===== src/rtl/register_readback_tx.sv =====
// ============================================================================
// Module  : register_readback_tx
// Purpose : Framed serial readback of a captured register value
//           (start bit, data LSB first, optional even parity, stop bit).
// Config  : define REGISTER_READBACK_TX_PARITY_EN to insert the parity bit.
// Rev     : 1.0  initial release
// ============================================================================
`default_nettype none

module register_readback_tx #(
   parameter int WIDTH = 8,
   parameter int DIV   = 4
) (
   input  logic             clock,
   input  logic             input_reset_n,
   input  logic [WIDTH-1:0] input_data,
   input  logic             input_start,
   output logic             output_serial,
   output logic             output_busy,
   output logic             output_done
);

   localparam int CW = (DIV > 1) ? $clog2(DIV) : 1;
   localparam int BW = (WIDTH > 1) ? $clog2(WIDTH) : 1;
   localparam logic [CW-1:0] DIV_LAST = CW'(DIV - 1);
   localparam logic [BW-1:0] BIT_LAST = BW'(WIDTH - 1);

   typedef enum logic [2:0] {
      S_IDLE   = 3'd0,
      S_START  = 3'd1,
      S_DATA   = 3'd2,
`ifdef REGISTER_READBACK_TX_PARITY_EN
      S_PARITY = 3'd3,
`endif
      S_STOP   = 3'd4
   } state_t;

   state_t           state;
   logic [WIDTH-1:0] shreg;
   logic [CW-1:0]    clk_cnt;
   logic [BW-1:0]    bit_cnt;
`ifdef REGISTER_READBACK_TX_PARITY_EN
   logic             parity;
`endif

   logic bit_end;
   assign bit_end = (clk_cnt == DIV_LAST);

   always_ff @(posedge clock or negedge input_reset_n) begin
      if (!input_reset_n) begin
         state         <= S_IDLE;
         shreg         <= '0;
         clk_cnt       <= '0;
         bit_cnt       <= '0;
         output_serial <= 1'b1;
         output_busy   <= 1'b0;
         output_done   <= 1'b0;
`ifdef REGISTER_READBACK_TX_PARITY_EN
         parity        <= 1'b0;
`endif
      end else begin
         output_done <= 1'b0;
         case (state)
            S_IDLE: begin
               clk_cnt <= '0;
               bit_cnt <= '0;
               if (input_start) begin
                  shreg         <= input_data;
`ifdef REGISTER_READBACK_TX_PARITY_EN
                  parity        <= ^input_data;
`endif
                  state         <= S_START;
                  output_serial <= 1'b0;
                  output_busy   <= 1'b1;
               end
            end
            default: begin
               if (!bit_end) begin
                  clk_cnt <= clk_cnt + CW'(1);
               end else begin
                  clk_cnt <= '0;
                  case (state)
                     // The shift register always holds the next bit to send in bit 0.
                     S_START: begin
                        state         <= S_DATA;
                        output_serial <= shreg[0];
                        shreg         <= shreg >> 1;
                     end
                     S_DATA: begin
                        if (bit_cnt == BIT_LAST) begin
                           bit_cnt       <= '0;
`ifdef REGISTER_READBACK_TX_PARITY_EN
                           state         <= S_PARITY;
                           output_serial <= parity;
`else
                           state         <= S_STOP;
                           output_serial <= 1'b1;
`endif
                        end else begin
                           bit_cnt       <= bit_cnt + BW'(1);
                           output_serial <= shreg[0];
                           shreg         <= shreg >> 1;
                        end
                     end
`ifdef REGISTER_READBACK_TX_PARITY_EN
                     S_PARITY: begin
                        state         <= S_STOP;
                        output_serial <= 1'b1;
                     end
`endif
                     S_STOP: begin
                        state         <= S_IDLE;
                        output_serial <= 1'b1;
                        output_busy   <= 1'b0;
                        output_done   <= 1'b1;
                     end
                     default: begin
                        // Unreachable encodings recover to idle without a done pulse.
                        state         <= S_IDLE;
                        output_serial <= 1'b1;
                        output_busy   <= 1'b0;
                     end
                  endcase
               end
            end
         endcase
      end
   end

endmodule

`default_nettype wire


===== config.mk =====
export PLATFORM = ihp-sg13g2
export DESIGN_NAME = register_readback_tx
export DESIGN_NICKNAME = d
export VERILOG_FILES = /design/src/rtl/register_readback_tx.sv
export SDC_FILE = /design/constraint.sdc
export NUM_CORES = 1
export LEC_CHECK = 0
export BUFFER_PORTS_ARGS = -buffer_cell sg13g2_buf_2
export CORE_AREA = 20 20 83 86
export DETAILED_ROUTE_END_ITERATION = 6
export DIE_AREA = 0 0 103 106
export HOLD_SLACK_MARGIN = 0.02
export PLACE_DENSITY = 0.74
export REMOVE_ABC_BUFFERS = 1
export SYNTH_ARGS = -nofsm -noshare
export SYNTH_HDL_FRONTEND = slang
export SYNTH_SLANG_ARGS = --single-unit

===== constraint.sdc =====
create_clock -name clock -period 2.9 [get_ports clock]
set_input_delay 0.58 -clock clock [delete_from_list [all_inputs] [get_ports clock]]
set_output_delay 0.58 -clock clock [all_outputs]
set_load 0.05 [all_outputs]

-- Yosys cells after proc, flatten, opt, wreduce, memory -nomap -nowiden
Cells that the tools add are included.
- bits in registers: 19
- reduce and logical (&&, ||, !) cells: 10
- equality and inequality tests: 9
- add/sub/neg operators: 2
- muxes and demuxes: 28
- operators by type and width (kind ; number):
    8-bit 2-to-1 mux ; 4
    3-bit 2-to-1 mux ; 8
    8-bit one-hot mux with 2 select lines ; 1
    1-bit 2-to-1 mux ; 11
    3-bit == test, second input constant ; 2
    3-bit by 2-bit inequality test with 1-bit output, second input constant ; 2
    3-bit one-hot mux with 2 select lines ; 1
    3-bit AND reduction ; 2
    2-bit 2-to-1 mux ; 2
    2-bit AND reduction ; 2
    4-bit AND reduction ; 1
    2-bit nonzero test ; 2
    3-bit by 1-bit adder with 3-bit output, second input constant ; 1
    3-bit by 1-bit == test with 1-bit output, second input constant ; 1
    3-bit by 2-bit == test with 1-bit output, second input constant ; 1
    3-bit logical NOT ; 1
    3-bit nonzero test ; 1
    2-bit by 1-bit adder with 2-bit output, second input constant ; 1
    2-bit == test, second input constant ; 1
    2-bit by 1-bit inequality test with 1-bit output, second input constant ; 1
    2-bit inequality test, second input constant ; 1
    1-bit one-hot mux with 2 select lines ; 1
    2-bit OR reduction ; 1

-- Longest topological paths before layout
Gate-level depths: netlist (run 1).
- depth in word-level cells: 5
- mapped depth: 6

-- Worst setup path before layout (run 1)
No wires, ideal clock.
- kind: input to register
- start: in input_start
- end: reg shreg[0]
- arrival time: 962 ps
- slack: 1796 ps
- library setup time: 142 ps
- stages: 3
- buffers on the path: 0
- path through: and2_1 -> o21ai_1 -> a221oi_1
- word-level cells in the longest chain between the ends: 2
- ends and longest elaborated chain (what ; line ; source):
    start: declaration ; 17 ; input logic input_start,
    2-bit inequality test (no source line) ; n/a ;
    4-bit AND reduction (no source line) ; n/a ;
    end signal: assignment ; 68 ; shreg <= input_data;
    end signal: assignment ; 87 ; shreg <= shreg >> 1;
    end signal: assignment ; 102 ; shreg <= shreg >> 1;
    end: declaration ; 39 ; logic [WIDTH-1:0] shreg;
No other way between the ends.
A chain may end at the register's enable or synchronous reset.

-- Worst setup path in the final report (run 1)
- start: reg state[1]
- end: reg shreg[3]
- word-level cells in the longest chain between the ends: 4
- elaborated cells on any way between the ends: 11
- ends and longest elaborated chain (what ; line ; source):
    start: declaration ; 38 ; state_t state;
    start signal: assignment ; 51 ; state <= S_IDLE;
    start signal: assignment ; 72 ; state <= S_START;
    start signal: assignment ; 85 ; state <= S_DATA;
    3-bit by 2-bit == test with 1-bit output or 3-bit by 1-bit == test with 1-bit output (tied branches) ; 82 ; case (state)
    8-bit one-hot mux with 2 select lines ; 82 ;
    8-bit 2-to-1 mux ; 78 ; if (!bit_end) begin
    8-bit 2-to-1 mux ; 63 ; case (state)
Several ways; a longest one is shown, not always the timed one. The select of a mux whose other input is x is not followed.

==> out/results.ini, run 1 <==
[global_route]
grtUsageTotal=0.0381
grt_pass1_wl_um=4440
grt_use_metal3=0.0487
grt_max_degree=9
use_metal2=0.114
grt_antenna_before_repair=0
grt_pass1_vias=758
grt-busiest-layer=Metal2
use_metal4=0
overflow=0

[setup_path]
crit_slowest_cell=o21ai_1
crit_required_ns=2.94
worstPathCellList=buf_1 > nor3_2 > nor2_2 > o21ai_1 > a221oi_1
worst_setup_path_end_kind=flop
crit_arrival_ns=1.34
worstSetupPathType=reg2reg
crit_path_start_kind=flop
cp_max_fo=8
max_stage_delay_ns=0.30

[floorplanning]
die_w_um=103
rows=16
start_util=0.460
io_pins=14
core_area_mm2=0.00377
die-area_mm2=0.0109
taps=0
die_y_um=106

[route]
vias=707
drtAntennaViolNets=0
vias_per_cell=5.80
drt-total-wl_um=2630
dr.pass1.iters=5
wl_per_cell_um=21.6
drt_first_iter_violations=26
drcViolationCount=0

[hold_path]
hold_class=reg2reg

[placement]
dp.cells=116
pre_cts_ws_ns=1.51
port_buffers=13
placed_area_mm2=0.00184
dp_hpwl_um=2090
globalplace.congestion=0.489

[clocking]
cts_resized=0
ctsRootBufferMaster=buf_2
cts_tree=done
clkTransAtPathRegs_ns=0.05
cts_buffers=5
hold_buffers=0
clock-sinks=19
htree_levels=2
postCtsSetupBuffers=0
clock_latency_ns=0.19
cts_buffer_depth=2

[synthesis]
synthCells=100
ys_seq_elements=19
ys_seq_area_frac=0.536
syn_area_per_cell_um2=17.4
ys_warn_count=1
yosysUniqueCellTypes=24
syn_area_mm2=0.00174

[timing]
slew_violations=0
tns_ns=0
worst_pin_slew_ns=0.324
fin_skew_ns=0.00740
drv_fanout=0
finalWorstSetupSlack_ns=1.59
slew-limit-headroom=0.871
rsz0062_at_grt=no
period_needed_ns=1.31
min_period_over_period=0.451
hold_viol=0
hold_ws_ns=0.307
clock.fmax_mhz=765
setup-violations-final=0

[power_and_ir_drop]
ir_drop_mv=2.79
p_per_area_mw_per_mm2=488
power.total_mw=0.921
p_leak_nw=124

[finish]
final_layout_size_suffix_gt1_frac=0.164
mostFrequentLayoutCell=dfrbpq_1
diodes=0
utilization=0.500
stdcell_count=122
stdcell_area_mm2=0.00189
layout_common_cells=dfrbpq_1 (19), buf_2 (18), inv_1 (14)
syn2layout_area_growth_pct=8.78
fillers=229
finalNetCount=134

[outcome]
status=complete, no violations

[job]
drv_cap=0

-- critical path, delay by kind of cell, from the launching register on --
kind                   cells  cell delay [ns]
AOI/OAI and AO/OA          2             0.46
and+or+nand+nor            2             0.35
DFF                        1             0.21
buffers and inverters      1             0.15
-- synthesized netlist by cell type --
cell / count / area [um2]
nand3_1: 2 / 18.1
a22oi_1: 2 / 21.7
nand3b_1: 1 / 12.7
nor2_1: 9 / 65.3
nor2b_1: 1 / 9.07
o21ai_1: 5 / 45.4
nor3_2: 1 / 16.3
inv_1: 13 / 70.8
nand2_1: 4 / 29.0
nand4_1: 3 / 32.7
and2_1: 3 / 27.2
nor3_1: 5 / 45.4
a21oi_1: 6 / 54.4
buf_16: 1 / 45.4
a221oi_1: 7 / 102
a21o_1: 5 / 63.5
dfrbpq_1: 19 / 931
xnor2_1: 2 / 29.0
nand2b_1: 2 / 18.1
or2_1: 1 / 9.07
nor4_1: 2 / 21.8
buf_1: 3 / 21.8
nor2_2: 1 / 10.9
mux2_1: 2 / 36.3
-- metal layers --
layer   part of all wire  vias up  wire length, um
Metal5                 0        -                0
Metal4             0.013        0               35
Metal3              0.37        8              969
Metal2              0.62      290             1630
Metal1                 -      409                -
-- flip-flops by register name, indices dropped and copies added, names as in the netlist --
| signal | cells |
|---|---|
| clk_cnt | 2 |
| state | 3 |
| output_busy | 1 |
| shreg | 8 |
| bit_cnt | 3 |
| output_done | 1 |
| output_serial | 1 |
-- final timing paths --
path                                      startpoint                    to  slack (ns)  cells after the start
worst max register to register  state[1]$_DFFE_PN0P_  shreg[3]$_DFFE_PN0P_        1.59                      5
worst max-delay path            state[1]$_DFFE_PN0P_  shreg[3]$_DFFE_PN0P_        1.59                      5
max in group asynchronous              input_reset_n  shreg[1]$_DFFE_PN0P_        1.71                      4
worst min register to register  shreg[0]$_DFFE_PN0P_  shreg[0]$_DFFE_PN0P_        0.31                      2
min in group asynchronous              input_reset_n  clk_cnt[1]$_DFF_PN0_        0.60                      1
worst min-delay path            shreg[0]$_DFFE_PN0P_  shreg[0]$_DFFE_PN0P_        0.31                      2
-- report_power, final --
part           switching (mW)  internal, mW
Combinational           0.155         0.119
Clock                  0.0520        0.0352
Sequential             0.0559         0.505
-- final cells by class --
| cell class | instances | area, um2 | area share |
|---|---|---|---|
| clock buffers | 5 | 45.4 | 0.0240 |
| clock inverters | 1 | 5.44 | 0.00288 |
| inverters | 13 | 70.8 | 0.0375 |
| multi-input cells | 64 | 668 | 0.354 |
| flip-flops and latches | 19 | 931 | 0.493 |
| repair buffers | 20 | 169 | 0.0893 |
-- logic make-up (layout without fill, tap and decap cells) --
logic type             count (synthesis)  in the layout  synth area share
AO/OA/AOI/OAI                         25             25             0.165
XOR/XNOR                               2              2            0.0167
buffers and inverters                 17             39            0.0794
flip-flops                            19             19             0.536
multiplexers                           2              2            0.0209
AND/OR/NAND/NOR                       35             35             0.182
Power figures use the tool's default switching activity.
==> run 2, diff against run 1 <==
clock period = 1.4 ns   (was 2.9 ns; I/O delays follow)
==> out/results.ini, run 2 (synthesis results as in run 1) <==
[clocking]
ctsRootBufferMaster=buf_2
cts_resized=0  ; unchanged
hold_buffers=0  ; unchanged
clkTransAtPathRegs_ns=0.06  ; about the same
postCtsSetupBuffers=0  ; unchanged
htree_levels=2  ; unchanged
cts_buffers=5  ; unchanged
cts_tree=done
clock_latency_ns=0.19  ; about the same
cts_buffer_depth=2  ; unchanged
clock-sinks=19  ; unchanged

[finish]
final_layout_size_suffix_gt1_frac=0.164  ; unchanged
finalNetCount=134  ; unchanged
diodes=0  ; unchanged
syn2layout_area_growth_pct=8.78  ; unchanged
ff_latch_area_um2=931  ; unchanged
largestRegisters=shreg: 8 flops, bit_cnt: 3 flops, state: 3 flops
largest_register=shreg
fillers=217  ; -5.2%
layout_common_cells=dfrbpq_1 (19), buf_2 (18), inv_1 (14)
largest_reg_flops=8  ; unchanged
mostFrequentLayoutCell=dfrbpq_1
multi_input_comb_area_um2=668  ; unchanged

[timing]
slew_violations=0  ; unchanged
tns_ns=0  ; unchanged
hold_ws_ns=0.279  ; -0.0282 ns
rsz0062_at_grt=no
worst_pin_slew_ns=0.322  ; -0.00136 ns
fin_skew_ns=0.00594  ; -0.00146 ns
min_period_over_period=0.840  ; +0.389
drv_fanout=0  ; unchanged
period_needed_ns=1.18  ; -0.131 ns
hold_viol=0  ; unchanged
clock.fmax_mhz=850  ; +11%
slew-limit-headroom=0.871  ; about the same
setup-violations-final=0  ; unchanged

[power_and_ir_drop]
power.total_mw=1.92  ; +110%
p_per_area_mw_per_mm2=1020  ; +110%
ir_drop_mv=5.46  ; +96%
p_leak_nw=127  ; +2.2%

[global_route]
grtUsageTotal=0.0376  ; -0.000482
grt_pass1_vias=733  ; -3.3%
overflow=0  ; unchanged
grt_antenna_before_repair=0  ; unchanged
grt_max_degree=9  ; unchanged
grt_pass1_wl_um=4310  ; -2.9%

[setup_path]
crit_slowest_cell=dfrbpq_1
worstPathCellList=buf_1 > nand4_1 > and2_1 > and2_1 > a221oi_1
max_stage_delay_ns=0.23  ; -0.07 ns
crit_family=simple AND/OR/NAND/NOR gates
worstSetupPathType=reg2reg
cp_max_fo=7  ; -1
crit_path_start_kind=flop
worst_setup_path_end_kind=flop
crit_arrival_ns=1.22  ; -0.12 ns
crit_required_ns=1.45  ; -1.49 ns
rrSetupSlack_ns=0.22  ; -1.37 ns
cpMostUsedCell=and2_1
crit_buf_inv=1  ; unchanged

[route]
drt_first_iter_violations=42  ; +62%
vias=757  ; +7.1%
drtAntennaViolNets=0  ; unchanged
wl_metal4_um=35  ; unchanged
wl_metal2_um=1500  ; -7.5%
dr.pass1.iters=4  ; -1
wl_metal3_um=1130  ; +17%
drt-total-wl_um=2670  ; +1.6%
vias_per_cell=6.20  ; +7.1%
wl_per_cell_um=21.9  ; +1.6%
drcViolationCount=0  ; unchanged

[floorplanning]
die_w_um=103  ; unchanged
die-area_mm2=0.0109  ; unchanged
die_y_um=106  ; unchanged
core_area_mm2=0.00377  ; unchanged
taps=0  ; unchanged
start_util=0.460  ; unchanged
rows=16  ; unchanged
io_pins=14  ; unchanged

[hold_path]
hold_class=in2async

[job]
drv_cap=0  ; unchanged

[placement]
globalplace.congestion=0.490  ; +0.25%
dp_hpwl_um=2060  ; -1.7%
port_buffers=13  ; unchanged

[outcome]
status=complete, no violations

run 2: report_power, final:
part | internal (mW) | switching (mW) | total (mW)
Sequential | 1.04 | 0.112 | 1.16
Clock | 0.0731 | 0.113 | 0.187
Combinational | 0.248 | 0.328 | 0.575
Total | 1.37 | 0.553 | 1.92
run 2: through the flow:
stage               utilization  area [um2]  setup slack (ns)  instances
global route              0.500        1890             0.103        122
CTS                       0.500        1890             0.226        122
floorplan                     -        1670             0.415         96
detailed placement        0.487        1840             0.270        116
finish                    0.500        1890             0.224        122
global placement          0.487        1840             0.334        116
run 2: final cells by class:
class,count,area share
clock buffer,5,0.0240
sequential,19,0.493
multi-input combinational,64,0.354
clock inverter,1,0.00288
inverter,13,0.0375
timing repair buffer,20,0.0893
run 2: worst paths after layout:
kind | start | end | cells after the start
worst max-delay path | state[1]$_DFFE_PN0P_ | shreg[3]$_DFFE_PN0P_ | 5
worst min-delay path | input_reset_n | bit_cnt[0]$_DFFE_PN0P_ | 1
worst max register to register | state[1]$_DFFE_PN0P_ | shreg[3]$_DFFE_PN0P_ | 5
worst min register to register | shreg[0]$_DFFE_PN0P_ | shreg[0]$_DFFE_PN0P_ | 2
max in group asynchronous | input_reset_n | shreg[5]$_DFFE_PN0P_ | 2
min in group clock | input_data[5] | shreg[5]$_DFFE_PN0P_ | 3
run 2: worst register-to-register path, delay by kind of cell (launching register included):
| family | cells | stage delay (ns) |
|---|---|---|
| AO/OA/AOI/OAI | 1 | 0.17 |
| AND/OR/NAND/NOR | 3 | 0.47 |
| flip-flops | 1 | 0.23 |
| buffers and inverters | 1 | 0.16 |
run 2: metal layers:
layer   track usage  share of wire  vias to the layer above
Metal1            -              -                      408
Metal2        0.103           0.56                      337
Metal3       0.0550           0.42                       12
Metal4            0          0.013                        0
Metal5            0              0                        -
==> run 3, diff against run 2 <==
PLACE_DENSITY = 0.76   (was 0.74)
clock period = 0.95 ns   (was 1.4 ns; I/O delays follow)
==> out/results.ini, run 3 (synthesis results as in run 1) <==
[outcome]
status=complete, but fails checks
violations=negative setup slack

[finish]
syn2layout_area_growth_pct=16.7
largest_reg_flops=8  ; unchanged
largest_register=shreg
stdcell_count=138  ; +13%
layout_common_cells=buf_2 (22), buf_1 (19), dfrbpq_1 (15)
largestRegisters=shreg: 8 flops, bit_cnt: 3 flops, state: 3 flops
diodes=0  ; unchanged
finalNetCount=150  ; +12%
final_layout_size_suffix_gt1_frac=0.225  ; +0.0607
fillers=222  ; +2.3%
mostFrequentLayoutCell=buf_2
ff_latch_area_um2=938  ; +0.78%
multi_input_comb_area_um2=675  ; +1.1%
stdcell_area_mm2=0.00203  ; +7.3%

[job]
drv_cap=0  ; unchanged

[clocking]
clock_latency_ns=0.19  ; about the same
hold_buffers=0  ; unchanged
clock-sinks=19  ; unchanged
ctsRootBufferMaster=buf_2
cts_buffer_depth=2  ; unchanged
cts_buffers=5  ; unchanged
htree_levels=2  ; unchanged
clkTransAtPathRegs_ns=0.06  ; about the same
cts_tree=done

[global_route]
grt_antenna_before_repair=0  ; unchanged
grtUsageTotal=0.0412  ; +0.00366
grt-busiest-layer=Metal2
grt_max_degree=9  ; unchanged
grt_use_metal3=0.0540  ; -0.000987
grt_pass1_wl_um=4820  ; +12%
grt_pass1_vias=812  ; +11%
overflow=0  ; unchanged
use_metal2=0.121  ; +0.0189
use_metal4=0  ; unchanged

[route]
drcViolationCount=0  ; unchanged
drtAntennaViolNets=0  ; unchanged
vias=838  ; +11%
drt_first_iter_violations=112  ; +170%
wl_per_cell_um=22.4  ; +2.3%
vias_per_cell=6.07  ; -2.1%
dr.pass1.iters=4  ; unchanged
drt-total-wl_um=3090  ; +16%

[setup_path]
cp_max_fo=5  ; -2
worst_setup_path_end_kind=flop
crit_required_ns=1.01  ; -0.44 ns
crit_path_start_kind=flop
worstSetupPathType=reg2reg
crit_arrival_ns=1.01  ; -0.21 ns

[placement]
dp_hpwl_um=2340  ; +14%
port_buffers=13  ; unchanged
globalplace.congestion=0.489  ; -0.20%
dp.cells=127  ; +9.5%
placed_area_mm2=0.00192  ; +4.5%

[timing]
clock.fmax_mhz=1050  ; +24%
setup-violations-final=1  ; +1
hold_viol=0  ; unchanged
finalWorstSetupSlack_ns=-0.000261  ; -0.224 ns
slew-limit-headroom=0.944  ; +0.0724
worst_pin_slew_ns=0.141  ; -0.181 ns
slew_violations=0  ; unchanged
min_period_over_period=1.00  ; +0.160
drv_fanout=0  ; unchanged
hold_ws_ns=0.174  ; -0.105 ns
rsz0062_at_grt=yes
period_needed_ns=0.950  ; -0.226 ns
fin_skew_ns=0.00795  ; +0.00201 ns

[floorplanning]
core_area_mm2=0.00377  ; unchanged
die_y_um=106  ; unchanged
taps=0  ; unchanged
start_util=0.460  ; unchanged
die_w_um=103  ; unchanged
rows=16  ; unchanged
die-area_mm2=0.0109  ; unchanged
io_pins=14  ; unchanged

[hold_path]
hold_class=in2reg

[power_and_ir_drop]
p_per_area_mw_per_mm2=1480  ; +45%
p_leak_nw=118  ; -7.1%
ir_drop_mv=12.2  ; +120%

run 3: cell types whose count changed in the layout (fill, tap and decap cells not counted):
cell      delta
and2_1       -2
nand2_1      -1
nand2_2      +1
dfrbpq_1     -4
and2_2       +2
buf_2        +4
buf_1       +12
dfrbpq_2     +4
run 3: layout make-up:
type,count,share of cell area
inverter,13,0.0349
multi-input combinational,64,0.333
clock inverter,1,0.00269
clock buffer,5,0.0224
timing repair buffer,36,0.144
sequential,19,0.463
run 3: stage by stage:
step / utilization / worst slack, ns / total power, mW / setup TNS, ns
3_5_place_dp: 0.509 / -0.0661 / 2.65 / -0.421
4_1_cts: 0.529 / -0.00289 / 2.97 / -0.00289
5_1_grt: 0.537 / -0.0658 / 3.17 / -0.424
6_report: 0.537 / -0.000261 / 2.99 / -0.000261
2_1_floorplan: - / -0.0354 / 2.32 / -0.248
3_3_place_gp: 0.509 / -0.0137 / 2.61 / -0.0709
run 3: report_power, final:
| part | switching, mW | internal [mW] |
|---|---|---|
| Combinational | 0.565 | 0.458 |
| Clock | 0.176 | 0.108 |
| Sequential | 0.136 | 1.55 |
run 3: worst paths after layout:
path | start | to | slack, ns | cells past startpoint
max | state[1]$_DFFE_PN0P_ | shreg[3]$_DFFE_PN0P_ | -0.0003 | 6
min | input_data[5] | shreg[5]$_DFFE_PN0P_ | 0.17 | 3
max reg2reg | state[1]$_DFFE_PN0P_ | shreg[3]$_DFFE_PN0P_ | -0.0003 | 6
min reg2reg | shreg[6]$_DFFE_PN0P_ | shreg[6]$_DFFE_PN0P_ | 0.31 | 2
max in group asynchronous | input_reset_n | shreg[2]$_DFFE_PN0P_ | 0.53 | 2
min in group asynchronous | input_reset_n | state[1]$_DFFE_PN0P_ | 0.21 | 1
run 3: layer usage:
metal / share of wire / routed length (um)
Metal4: 0.058 / 179
Metal2: 0.57 / 1760
Metal5: 0 / 0
Metal3: 0.37 / 1160
run 3: critical path: stages (launching register included):
cell and delay (ns):
dfrbpq_2 0.22, nor3_2 0.12, buf_1 0.11, nor2_2 0.05, o21ai_1 0.12, buf_2 0.13
a221oi_1 0.07
run 3: repair_timing:
action	CTS	global route
setup buffers	2	3
pin swaps	4	2
resized for setup	4	4
endpoints found under the setup margin	7	10
endpoints found under the hold margin	0	0
